<file path="src/rtl/janus_mem_pkg.sv">
// janus_mem_pkg: shared state/owner encodings and defaults for the RAM write path
package janus_mem_pkg;
   typedef enum logic [1:0] {
      ST_IDLE  = 2'd0,
      ST_WRITE = 2'd1,
      ST_ACK   = 2'd2
   } state_t;
   typedef enum logic {
      OWN_RB = 1'b0,
      OWN_PC = 1'b1
   } owner_t;
   localparam int DEF_TIMEOUT_CYCLES = 16;
   localparam int DEF_DATA_WIDTH     = 32;
   localparam int DEF_ADDR_WIDTH     = 32;
endpackage

</file>
<file path="src/rtl/dob_wdog.sv">
// dob_wdog: write watchdog counter
//   clk, rst_b : clock, async active-low reset
//   clr        : force counter to 0 (has priority over en)
//   en         : count one cycle
//   expired    : counter has reached TIMEOUT_CYCLES-1
module dob_wdog #(
   parameter int TIMEOUT_CYCLES = janus_mem_pkg::DEF_TIMEOUT_CYCLES
) (
   input  logic clk,
   input  logic rst_b,
   input  logic clr,
   input  logic en,
   output logic expired
);
   localparam int CW = $clog2(TIMEOUT_CYCLES + 1);
   logic [CW-1:0] cnt;
   always_ff @(posedge clk or negedge rst_b) begin
      if (!rst_b) cnt <= '0;
      else if (clr) cnt <= '0;
      else if (en) cnt <= cnt + 1'b1;
   end
   assign expired = (cnt == CW'(TIMEOUT_CYCLES - 1));
endmodule

</file>
<file path="src/rtl/dob_mux.sv">
// dob_mux: arbitrates PC/RB store requests and sequences one RAM write at a time
//   clk, rst_b             : clock, async active-low reset
//   rb_wr_req/addr/data    : register-bank store request (level, held until rb_wr_ack)
//   pc_wr_req/addr/data    : PC push request (level, held until pc_wr_ack); wins over RB
//   ram_we_ack             : RAM write complete, only looked at while writing
//   dob, dob_addr, ram_we  : registered write bus to RAM
//   rb_wr_ack, pc_wr_ack   : one-cycle acknowledge to the serviced requester
//   dob_err                : one-cycle, alongside the ack of a watchdog-aborted write
module dob_mux
   import janus_mem_pkg::*;
#(
   parameter int PA_DATA_WIDTH  = DEF_DATA_WIDTH,
   parameter int PA_ADDR_WIDTH  = DEF_ADDR_WIDTH,
   parameter int TIMEOUT_CYCLES = DEF_TIMEOUT_CYCLES
) (
   input  logic                     clk,
   input  logic                     rst_b,
   input  logic                     rb_wr_req,
   input  logic [PA_ADDR_WIDTH-1:0] rb_wr_addr,
   input  logic [PA_DATA_WIDTH-1:0] rb_wr_data,
   input  logic                     pc_wr_req,
   input  logic [PA_ADDR_WIDTH-1:0] pc_wr_addr,
   input  logic [PA_DATA_WIDTH-1:0] pc_wr_data,
   input  logic                     ram_we_ack,
   output logic [PA_DATA_WIDTH-1:0] dob,
   output logic [PA_ADDR_WIDTH-1:0] dob_addr,
   output logic                     ram_we,
   output logic                     rb_wr_ack,
   output logic                     pc_wr_ack,
   output logic                     dob_err
);
   state_t                   state, state_nxt;
   owner_t                   owner, owner_nxt;
   logic [PA_DATA_WIDTH-1:0] dob_nxt;
   logic [PA_ADDR_WIDTH-1:0] addr_nxt;
   logic                     we_nxt, rb_ack_nxt, pc_ack_nxt, err_nxt;
   logic                     expired;

   dob_wdog #(.TIMEOUT_CYCLES(TIMEOUT_CYCLES)) u_wdog (
      .clk     (clk),
      .rst_b   (rst_b),
      .clr     (state != ST_WRITE),
      .en      (state == ST_WRITE),
      .expired (expired)
   );

   // All outputs are computed one cycle ahead and registered, so nothing
   // reaches an output combinationally from an input.
   always_comb begin
      state_nxt  = state;
      owner_nxt  = owner;
      dob_nxt    = dob;
      addr_nxt   = dob_addr;
      we_nxt     = 1'b0;
      rb_ack_nxt = 1'b0;
      pc_ack_nxt = 1'b0;
      err_nxt    = 1'b0;
      case (state)
         ST_IDLE: begin
            if (pc_wr_req || rb_wr_req) begin
               state_nxt = ST_WRITE;
               owner_nxt = pc_wr_req ? OWN_PC : OWN_RB;
               dob_nxt   = pc_wr_req ? pc_wr_data : rb_wr_data;
               addr_nxt  = pc_wr_req ? pc_wr_addr : rb_wr_addr;
               we_nxt    = 1'b1;
            end
         end
         ST_WRITE: begin
            we_nxt = 1'b1;
            // a RAM ack in the timeout cycle still counts as a clean write
            if (ram_we_ack || expired) begin
               state_nxt  = ST_ACK;
               we_nxt     = 1'b0;
               rb_ack_nxt = (owner == OWN_RB);
               pc_ack_nxt = (owner == OWN_PC);
               err_nxt    = !ram_we_ack;
            end
         end
         ST_ACK:  state_nxt = ST_IDLE;
         default: state_nxt = ST_IDLE;
      endcase
   end

   always_ff @(posedge clk or negedge rst_b) begin
      if (!rst_b) begin
         state     <= ST_IDLE;
         owner     <= OWN_RB;
         dob       <= '0;
         dob_addr  <= '0;
         ram_we    <= 1'b0;
         rb_wr_ack <= 1'b0;
         pc_wr_ack <= 1'b0;
         dob_err   <= 1'b0;
      end else begin
         state     <= state_nxt;
         owner     <= owner_nxt;
         dob       <= dob_nxt;
         dob_addr  <= addr_nxt;
         ram_we    <= we_nxt;
         rb_wr_ack <= rb_ack_nxt;
         pc_wr_ack <= pc_ack_nxt;
         dob_err   <= err_nxt;
      end
   end
endmodule
</file>
<file path="config.mk">
export PLATFORM = ihp-sg13g2
export DESIGN_NAME = dob_mux
export DESIGN_NICKNAME = d
export VERILOG_FILES = /design/src/rtl/janus_mem_pkg.sv /design/src/rtl/dob_wdog.sv /design/src/rtl/dob_mux.sv
export SDC_FILE = /design/constraint.sdc
export NUM_CORES = 1
export LEC_CHECK = 0
export ABC_AREA = 1
export BUFFER_PORTS_ARGS = -buffer_cell sg13g2_buf_2
export CORE_UTILIZATION = 40
export CTS_BUF_LIST = sg13g2_buf_8
export DETAILED_ROUTE_END_ITERATION = 8
export GPL_ROUTABILITY_DRIVEN = 0
export MAX_ROUTING_LAYER = Metal4
export PLACE_DENSITY_LB_ADDON = 0.05
export REMOVE_ABC_BUFFERS = 1
export SYNTH_ARGS = -nofsm -noshare
export SYNTH_HDL_FRONTEND = slang
export SYNTH_SLANG_ARGS = --single-unit
</file>
<file path="constraint.sdc">
create_clock -name clk -period 1 [get_ports clk]
set_input_delay 0.05 -clock clk [delete_from_list [all_inputs] [get_ports clk]]
set_output_delay 0.05 -clock clk [all_outputs]
set_load 0.1 [all_outputs]
</file>
* Word level (Yosys, flattened, before mapping)
Index checks and enable logic that the tools add are counted.
** Operators by class
- Equal/unequal tests :: 5
- Reduce and logical (&&, ||, !) cells :: 7
- Bitwise logic cells :: 1
- Add/sub/neg operators :: 1
- Multiplexer cells :: 17
** Operators with widths (number)
- $mux W32 :: 2
- $mux W5 :: 2
- $mux W1 :: 9
- $add A5 B1 Y5 const B :: 1
- $eq A5 B4 Y1 const B :: 1
- $mux W2 :: 2
- $ne A2 B2 Y1 const B :: 2
- $pmux W2 S2 :: 1
- $reduce_and A2 Y1 :: 2
- $eq A2 B1 Y1 const B :: 1
- $logic_not A2 Y1 :: 1
- $logic_or A1 B1 Y1 :: 2
- $ne A2 B1 Y1 const B :: 1
- $pmux W1 S2 :: 1
- $reduce_bool A2 Y1 :: 1
- $logic_not A1 Y1 :: 1
- $not A1 Y1 :: 1
** Storage, ports and cells
- Register bits after elaboration :: 76
- Word-level logic and storage cells :: 40
- Output and inout bits :: 68

* Logic depth before layout (Yosys ltp)
Gate-level depths: netlist of the first run.
- Depth after elaboration :: 4
- Mapped depth :: 8
- Depth with buffers taken out :: 6

* By module
From an unflattened synthesis of the first run, not the netlist that was laid out.
** Unflattened totals
- Cell total of the unflattened synthesis :: 532
- Area, all modules :: 7277.6 um2
** Modules (own cells, without submodules)
- dob_mux :: cells an instance 507, instances 1, area each 6847.5 um2
- dob_wdog :: cells an instance 25, instances 1, area each 430.0 um2

* Worst setup path after synthesis of the first run
Ideal clock, no wire load.
- Kind :: reg-to-reg
- Start :: register state[1]
- End :: register dob_addr[27]
- Path slack :: 0.220 ns
- Cell stages (with the launch flop) :: 9
- Data arrival time :: 0.657 ns
- Path buffers :: 3
- Path through :: dfrbpq_1 > inv_2 > nand2b_1 > nor2_2 > buf_8 > buf_16 > buf_8 > nor2_2 > a21oi_2
** On the way
- Longest elaborated chain between the ends :: 2
** RTL lines
- start: declaration :: RTL line dob_mux.sv:32 : state_t state, state_nxt;
- start signal: assignment :: RTL line dob_mux.sv:95 : state <= state_nxt;
- $logic_not A2 Y1 :: RTL line dob_mux.sv:58 : case (state)
- $reduce_and A2 Y1 (no line)
- end signal: assignment :: RTL line dob_mux.sv:98 : dob_addr <= addr_nxt;
- end: declaration :: RTL line dob_mux.sv:26 : output logic [PA_ADDR_WIDTH-1:0] dob_addr,
No other way between the ends.
A chain may end at the register's enable or synchronous reset.

* Worst setup path in the final report of the first run
- Start :: register state[0]
- End :: register dob_addr[22]
Same word-level chain as after synthesis.

==> results of run 1 <==
-- area by class of cell --
class | count | area, um^2
fill | 956 | 7455
sequential | 76 | 3723
multi-input combinational | 283 | 2874
timing repair buffer | 269 | 2578
clock buffer | 17 | 401.0
inverter | 6 | 34.47
clock inverter | 4 | 21.77
-- logic make-up (layout without fill, tap and decap cells) --
family	after synthesis	count (layout)	synth area share, %
AND/OR/NAND/NOR	152	152	18.94
AO/OA/AOI/OAI	131	131	21.20
flip-flops	76	76	52.09
buffers and inverters	36	296	7.768
-- worst max-delay path, cell delays in order (launching register included) --
cell      delay (ns)
dfrbpq_1        0.18
nand2b_2        0.12
nor2_2          0.10
buf_8           0.11
buf_8           0.09
buf_2           0.10
nor2_2          0.04
a21oi_2         0.06
-- flip-flops by register name, summed over array words and instances (netlist names) --
signal      count
pc_wr_ack       1
ram_we          1
dob_addr       32
u_wdog.cnt      5
owner           1
rb_wr_ack       1
state           2
dob_err         1
dob            32
-- power by group --
part	switching, mW	total [mW]	internal [mW]
clock network	0.808	2.06	1.25
registers	0.434	6.28	5.85
logic	5.92	7.86	1.95
total	7.16	16.2	9.04
-- worst paths after layout --
kind                                  to  slack (ns)  cells past startpoint
min reg2reg                u_wdog.cnt[0]        0.28                      1
max in group asynchronous   dob_addr[25]        0.59                      3
min                              dob_err        0.04                      3
max                         dob_addr[22]        0.08                      7
max reg2reg                 dob_addr[22]        0.08                      7
min in group asynchronous        dob[14]        0.10                      2
-- cells in the mapped netlist --
library cell	number
a21oi_1	5
a21oi_2	60
buf_1	1
buf_16	3
buf_2	15
buf_4	2
buf_8	9
dfrbpq_1	76
inv_1	5
inv_2	1
nand2_1	3
nand2_2	3
nand2b_1	68
nand3_1	1
nor2_1	45
nor2_2	25
nor2b_1	2
nor2b_2	3
nor3_1	2
o21ai_1	66
-- per-layer routing --
layer	part of all wire (%)	GRT usage, %	vias to the layer above
Metal1	-	-	1885
Metal2	56	19.62	1526
Metal3	43	12.32	49
Metal4	1.7	0	0
Metal5	0	-	-
-- repair_timing --
| action | in CTS | in global routing |
|---|---|---|
| setup buffers | 0 | 0 |
| setup endpoints to repair | 1 | 34 |
| resized for setup | 1 | 11 |
| pin swaps | 0 | 1 |
==> results.md, run 1 <==
- The placed instance count is 634.
- The required time of the critical path is 1.10 ns.
- At the pin with the least slew margin, the transition time is 0.2419 ns.
- The reported max-cap violation count is 0.
- In this run the power density over the cells is 1682 nW/um^2.
- The first global-routing pass estimated 24840 um of wire.
- The HPWL reported at the end of detailed placement is 13680 um.
- After detailed routing, the wire length on Metal2 is 9112 um.
- The total DRC errors in the routed layout is 0.
- Of all nets on the critical path, the largest fanout is 8.
- The initial standard-cell utilization of the core is 41.82%.
- The number of nets with antenna violations after routing is 0.
- The worst hold path begins at ram_we_ack.
- The remaining global-route overflow is 0.
- The first-pass detailed-route iteration total is 5.
- The number of unique standard cell types used by synthesis is 20.
- During I/O placement, the number of pins put on the boundary was 201.
- The startpoint identified for the worst register-to-register timing path is state[0].
- The floorplan die width is 168.7 um.
- The max-slew violation count is 0.
- Entering global routing, the biggest net connects 17 pins.
- STA puts the critical path data arrival time at 1.02 ns.
- Relative to the synthesized area, the layout overhead comes to 34.78%.
- The number of max-fanout violations in the final report came to 1.
- The tree is rooted in a buf_8.
- Setup repair after global routing left no endpoint under its margin.
- The per-cell routed wire length is 24.97 um.
- The worst setup path startpoint is state[0].
- Timing analysis after detailed placement gives a worst setup slack of -0.004020 ns.
- The total of hold buffers inserted after clock tree synthesis is 0.
- The detailed-routed wire length on Metal3 is 6958 um.
- At the later pin of the worst-skew pair, clock insertion delay measures 0.22 ns.
- The count of input and output buffers is 200.
- In the post-synthesis netlist, the biggest area contributors are dfrbpq_1 (52%), a21oi_2 (12%), nand2b_1 (8.6%), o21ai_1 (8.4%), nor2_1 (4.6%).
- Once layout is done, the placed cells without fillers occupy 9633 um^2.
- For this design the static power due to leakage is 534.7 nW.
- The fmax is 1083 MHz.
- The flip-flop and latch count after synthesis is 76.
- Counting every sink on the clock net gives 76.
- Setup violations remaining at the end of the flow were counted as 0.
- The placement-stage cell area is 9163 um^2.
- For this run, the number of Yosys warnings is 1.
- The H-tree was split into 4 levels.
- The flow inserted 0 tap cells.
- The run finished, with violations left.
- The via count of the first global-routing pass came to 3872.
- The completed layout was analyzed and its total power is 16.20 mW.
- Of the cells placed in the final design, the portion with a size suffix greater than 1 is 53.44%.
- The detailed router placed 3460 vias in this run.
- The antenna diode instance count is 0.
- The relative slew slack is 90.35%.
- The floorplan step defined a core boundary enclosing 17090 um^2.
- The checks that failed: fanout limit.
- The share of the synthesized area in the top cell type is 52.09%.
- The endpoint class of the critical path is a register.
- The biggest area contributor in the post-synthesis netlist is dfrbpq_1.
- In the final timing run, aggregate negative setup slack is 0 ns.
- No sink is reached through more buffers than the 2 on the longest clock path.
- The startpoint type of the worst setup path is a register.
- The number of endpoints with negative hold slack in the final report came to 0.
- The worst-case IR drop observed on VDD is 15540 uV.
- For this run, the register share of the synthesized area comes to 52.09%.
- Dividing the final minimum period by the clock period gives 92.30%.
- The number of nets in the layout is 786.
- The die covers 28450 um^2.
- TritonCTS built the clock tree.
- The via count normalized by instance count is 5.282.
- The post-layout worst setup margin is 0.07699 ns.
- At the end of the flow the core is filled with cells to 56.37%.
- The initialized floorplan defines 34 standard-cell rows.
- The routed design could run at a clock period as short as 0.9230 ns.
- The die span in y is 168.7 um.
- The post-CTS clock slew at the launch and capture registers of the worst setup and hold paths is 0.03 ns.
- The finished layout holds 655 standard cells, fillers aside.
- Leaving out fill and tap cells, the most frequent cell in the layout is buf_2.
- The total routed wirelength is 16360 um.
- The number of antenna violations at the first check in global routing is 0.
- In the layout the commonest cells are buf_2 (220), dfrbpq_1 (76), nand2b_1 (67).
- The cell count after synthesis came out at 395.
- The Metal4 routed wirelength is 285 um.
- The cell area after synthesis is 7147 um^2.
- Hold timing on the final database bottoms out at a slack of 0.03810 ns.
- For this run, the total global-route usage over all layers was measured as 10.80%.
- The path class of the lowest-slack min-delay path is in -> reg.
- The synthesized area per cell is 18.09 um^2.
- The CTS buffer count is 17.
- The setup clock skew after layout is 0.003874 ns.
- The number of DRC violations after detailed-routing iteration 0 is 138.
- The critical path class is reg -> reg.
Power figures use the tool's default switching activity.
==> inputs of run 2 (changes only) <==
- CAP_MARGIN: not set -> 20
- CORE_UTILIZATION: 40 -> 50
==> run 2 against run 1 <==
  * The run still ends with fanout limit unresolved
  * Core utilization grew 13 points
  * Global-route usage grew 1.8 points
  * Combinational power about the same
  * Maximum frequency is 3.6% lower
  * Hold slack lost 0.0080 ns
  * Register-to-register slack got worse by 0.03 ns
  * Design area down 0.26%
  * Routed wire length fell by 1.0%
  * Critical path depth increased by 1
  * Critical endpoint is now dob[9]
  * Largest power group unchanged
==> results.md, run 2 (synthesis results as in run 1) <==
- The flow ran to the end, but the final reports show violations.
- The final reports fail on fanout limit.
- The peak fanout along the critical path is 8 (unchanged).
- The global-route total usage across every layer is 12.61% (+1.8 points).
- The global-route wire length before repair is 24130 um (-2.8%).
- The number of antenna violations at the first check in global routing is 0 (unchanged).
- The CTS buffer count is 17 (unchanged).
- The area taken by multi-input logic gates was 2869 um^2 (-0.19%).
- The path class of the lowest-slack min-delay path is in -> reg.
- The ratio of final minimum period to clock period is 95.79% (+3.5 points).
- The initial standard-cell utilization of the core came to 51.24% (+9.4 points).
- In the final layout, the registers with the most flip-flops are dob (32), dob_addr (32), u_wdog.cnt (5).
- The number of tap cells inserted is 0 (unchanged).
- The sum of internal, switching and leakage power was 16.17 mW (-0.24%).
- The total number of H-tree levels was 4 (unchanged).
- The number of endpoints with negative hold slack in the final report is 0 (unchanged).
- The per-cell routed wire length is 24.61 um (-1.5%).
- The growth of design area from synthesis to finish is 34.43%.
- The via count normalized by instance count is 5.243 (-0.74%).
- The clock tree from TritonCTS is built.
- The number of cell rows was 31 (-8.8%).
- The slew at the pin with the worst max-slew slack is 0.2292 ns (-0.01277 ns).
- The die span in y was 154.6 um (-8.4%).
- The internal power summed over all cells is 9.023 mW (-0.23%).
- The fraction of power consumed by the clock network is 12.5% (-0.2 points).
- The destination of the critical timing path is dob[9].
- The endpoint class of the critical path is a register.
- The antenna diode instance count is 0 (unchanged).
- The most frequent standard cell in the layout excluding fill and tap cells is buf_2.
- The via count is 3450 (-0.29%).
- The setup clock skew after layout came to 0.002067 ns (-0.001806 ns).
- The detailed-routed wire length on Metal3 is 6993 um (+0.50%).
- The area of all sequential standard cells is 3723 um^2 (unchanged).
- The share of post-route cells with drive strength above 1 came to 51.98% (-1.5 points).
- The reported max-cap violation count is 0 (unchanged).
- The required time of the critical path was 1.10 ns (about the same).
- The max-slew violation count is 0 (unchanged).
- The worst slack after detailed placement is 0.0001258 ns (+0.004146 ns).
- The proportion of power drawn by combinational gates is 48.6% (about the same).
- The switching fraction of total power is 44.18% (about the same).
- The Metal4 routed wirelength is 142 um (-50%).
- The placed instance count is 636 (+0.32%).
- The via count of the first global-routing pass is 3660 (-5.5%).
- The total setup violations reported at the end of the flow was 0 (unchanged).
- The startpoint type of the worst setup path is a register.
- The worst-case clock buffer depth is 2 (unchanged).
- The routed length on Metal2 was 9056 um (-0.61%).
- The worst register-to-register path ends at dob[9].
- The number of top-level pins was 201 (unchanged).
- CTS placed an instance of buf_8 at the clock tree root.
- The post-CTS clock slew at the launch and capture registers of the worst setup and hold paths is 0.03 ns (about the same).
- The highest routed metal layer is Metal4.
- The relative slew slack came to 90.86% (+0.51 points).
- The total of hold buffers inserted after clock tree synthesis is 0 (unchanged).
- In this run the worst setup path begins at state[1].
- The total DRC errors in the routed layout was 0 (unchanged).
- The switching power total is 7.142 mW (-0.24%).
- The number of fill cells in the layout is 709 (-26%).
- The remaining global-route overflow was 0 (unchanged).
- The die area came to 23890 um^2 (-16%).
- The endpoint arrival time on the critical path was 1.06 ns (+0.04 ns).
- The number of nets in the layout is 789 (+0.38%).
- The part of the power in registers is 38.9% (about the same).
- The HPWL reported at the end of detailed placement is 13550 um (-0.98%).
- The total routed wirelength is 16190 um (-1.0%).
- The setup path with the least slack is of type reg -> reg.
- The length in cells of the worst reg-to-reg path is 8 (+1).
- The total clock sinks is 76 (unchanged).
- The number of max-fanout violations in the final report was 1 (unchanged).
- The number of nets with antenna violations after routing was 0 (unchanged).
- The leakage dissipation was 343.5 nW (-36%).
- The area of the core is 13950 um^2 (-18%).
- In the layout the commonest cells are buf_2 (215), dfrbpq_1 (76), nand2b_1 (68).
- In this run the most critical hold path is launched from ram_we_ack.
- The reg2reg setup slack is 0.04 ns (-0.03 ns).
- The maximum resistive drop on vdd is 53300 uV (+240%).
- The post-layout minimum cycle time is 0.9579 ns (+0.03488 ns).
- The floorplan die width is 154.6 um (-8.4%).
- The clock latency on the worst-skew pair is 0.22 ns (about the same).
- The number of DRC violations after detailed-routing iteration 0 was 124 (-10%).
- The fmax is 1044 MHz (-3.6%).
- The first-pass detailed-route iteration total is 4 (-1).
- The post-layout worst setup margin is 0.04211 ns (-0.03488 ns).
- The power per cell area is 1683 nW/um^2 (about the same).
- The largest net degree at the start of global routing was 17 (unchanged).
- The number of cells in the finished layout apart from fillers is 658 (+0.46%).
- The worst register-to-register path begins at state[1].
- The count of input and output buffers was 200 (unchanged).
- The share of the core filled with cells in the final layout is 68.87% (+13 points).
==> run 2: cell count changes in the layout (fill, tap and decap cells not counted) <==
cell	previous run	this run
buf_1	29	39
buf_2	220	215
buf_8	26	24
nand2b_1	67	68
nand2b_2	1	0
==> run 2: worst min-delay path by stage <==
| stage | cells past startpoint | endpoint |
|---|---|---|
| 4_1_cts | 3 | dob_err |
| 5_1_grt | 3 | dob_err |
| 3_3_place_gp | 3 | dob_err |
| 3_5_place_dp | 3 | dob_err |
| 6_report | 3 | dob_err |
| 2_1_floorplan | 0 | dob[0] |
==> run 2: routing by layer <==
layer	track usage, %	up-vias
Metal5	-	-
Metal4	0	0
Metal3	14.24	34
Metal2	23.10	1520
Metal1	-	1896
==> run 2: area by class of cell <==
| cell class | instances | area share, % |
|---|---|---|
| inverter | 6 | 0.3588 |
| clock buffer | 17 | 4.174 |
| multi-input combinational | 283 | 29.86 |
| timing repair buffer | 272 | 26.63 |
| sequential | 76 | 38.75 |
| clock inverter | 4 | 0.2266 |
==> run 2: repair_timing <==
item | in CTS | in global routing
pin swaps | 0 | 1
setup buffers | 0 | 1
gates resized for setup | 0 | 8
setup endpoints to repair | 8 | 61
==> run 2: power groups by stage <==
stage	clock (mW)	sequential, mW	combinational, mW
floorplan	0	10.5	1.43
global placement	0	6.31	7.65
detailed placement	0	6.33	7.76
CTS	2.06	6.31	7.77
global route	2.17	6.40	8.23
finish	2.03	6.29	7.85
==> run 2: worst max-delay path, cell delays in order, from the launching register on <==
cell,delay (ns)
dfrbpq_1,0.17
inv_2,0.03
nand2b_1,0.09
nor2_2,0.09
buf_8,0.10
buf_4,0.11
buf_2,0.13
nor2_1,0.06
a21oi_2,0.05
==> run 2: metrics by stage <==
| stage | area [um^2] | hold WS [ns] | TNS (ns) |
|---|---|---|---|
| 2_1_floorplan | 6626 | 0.1470 | -108.84 |
| 6_report | 9607 | 0.03008 | 0 |
| 3_5_place_dp | 9114 | 0.2555 | 0 |
| 5_1_grt | 9607 | 0.01728 | -0.03899 |
| 3_3_place_gp | 9114 | 0.2566 | 0 |
| 4_1_cts | 9536 | 0.02134 | -0.03017 |
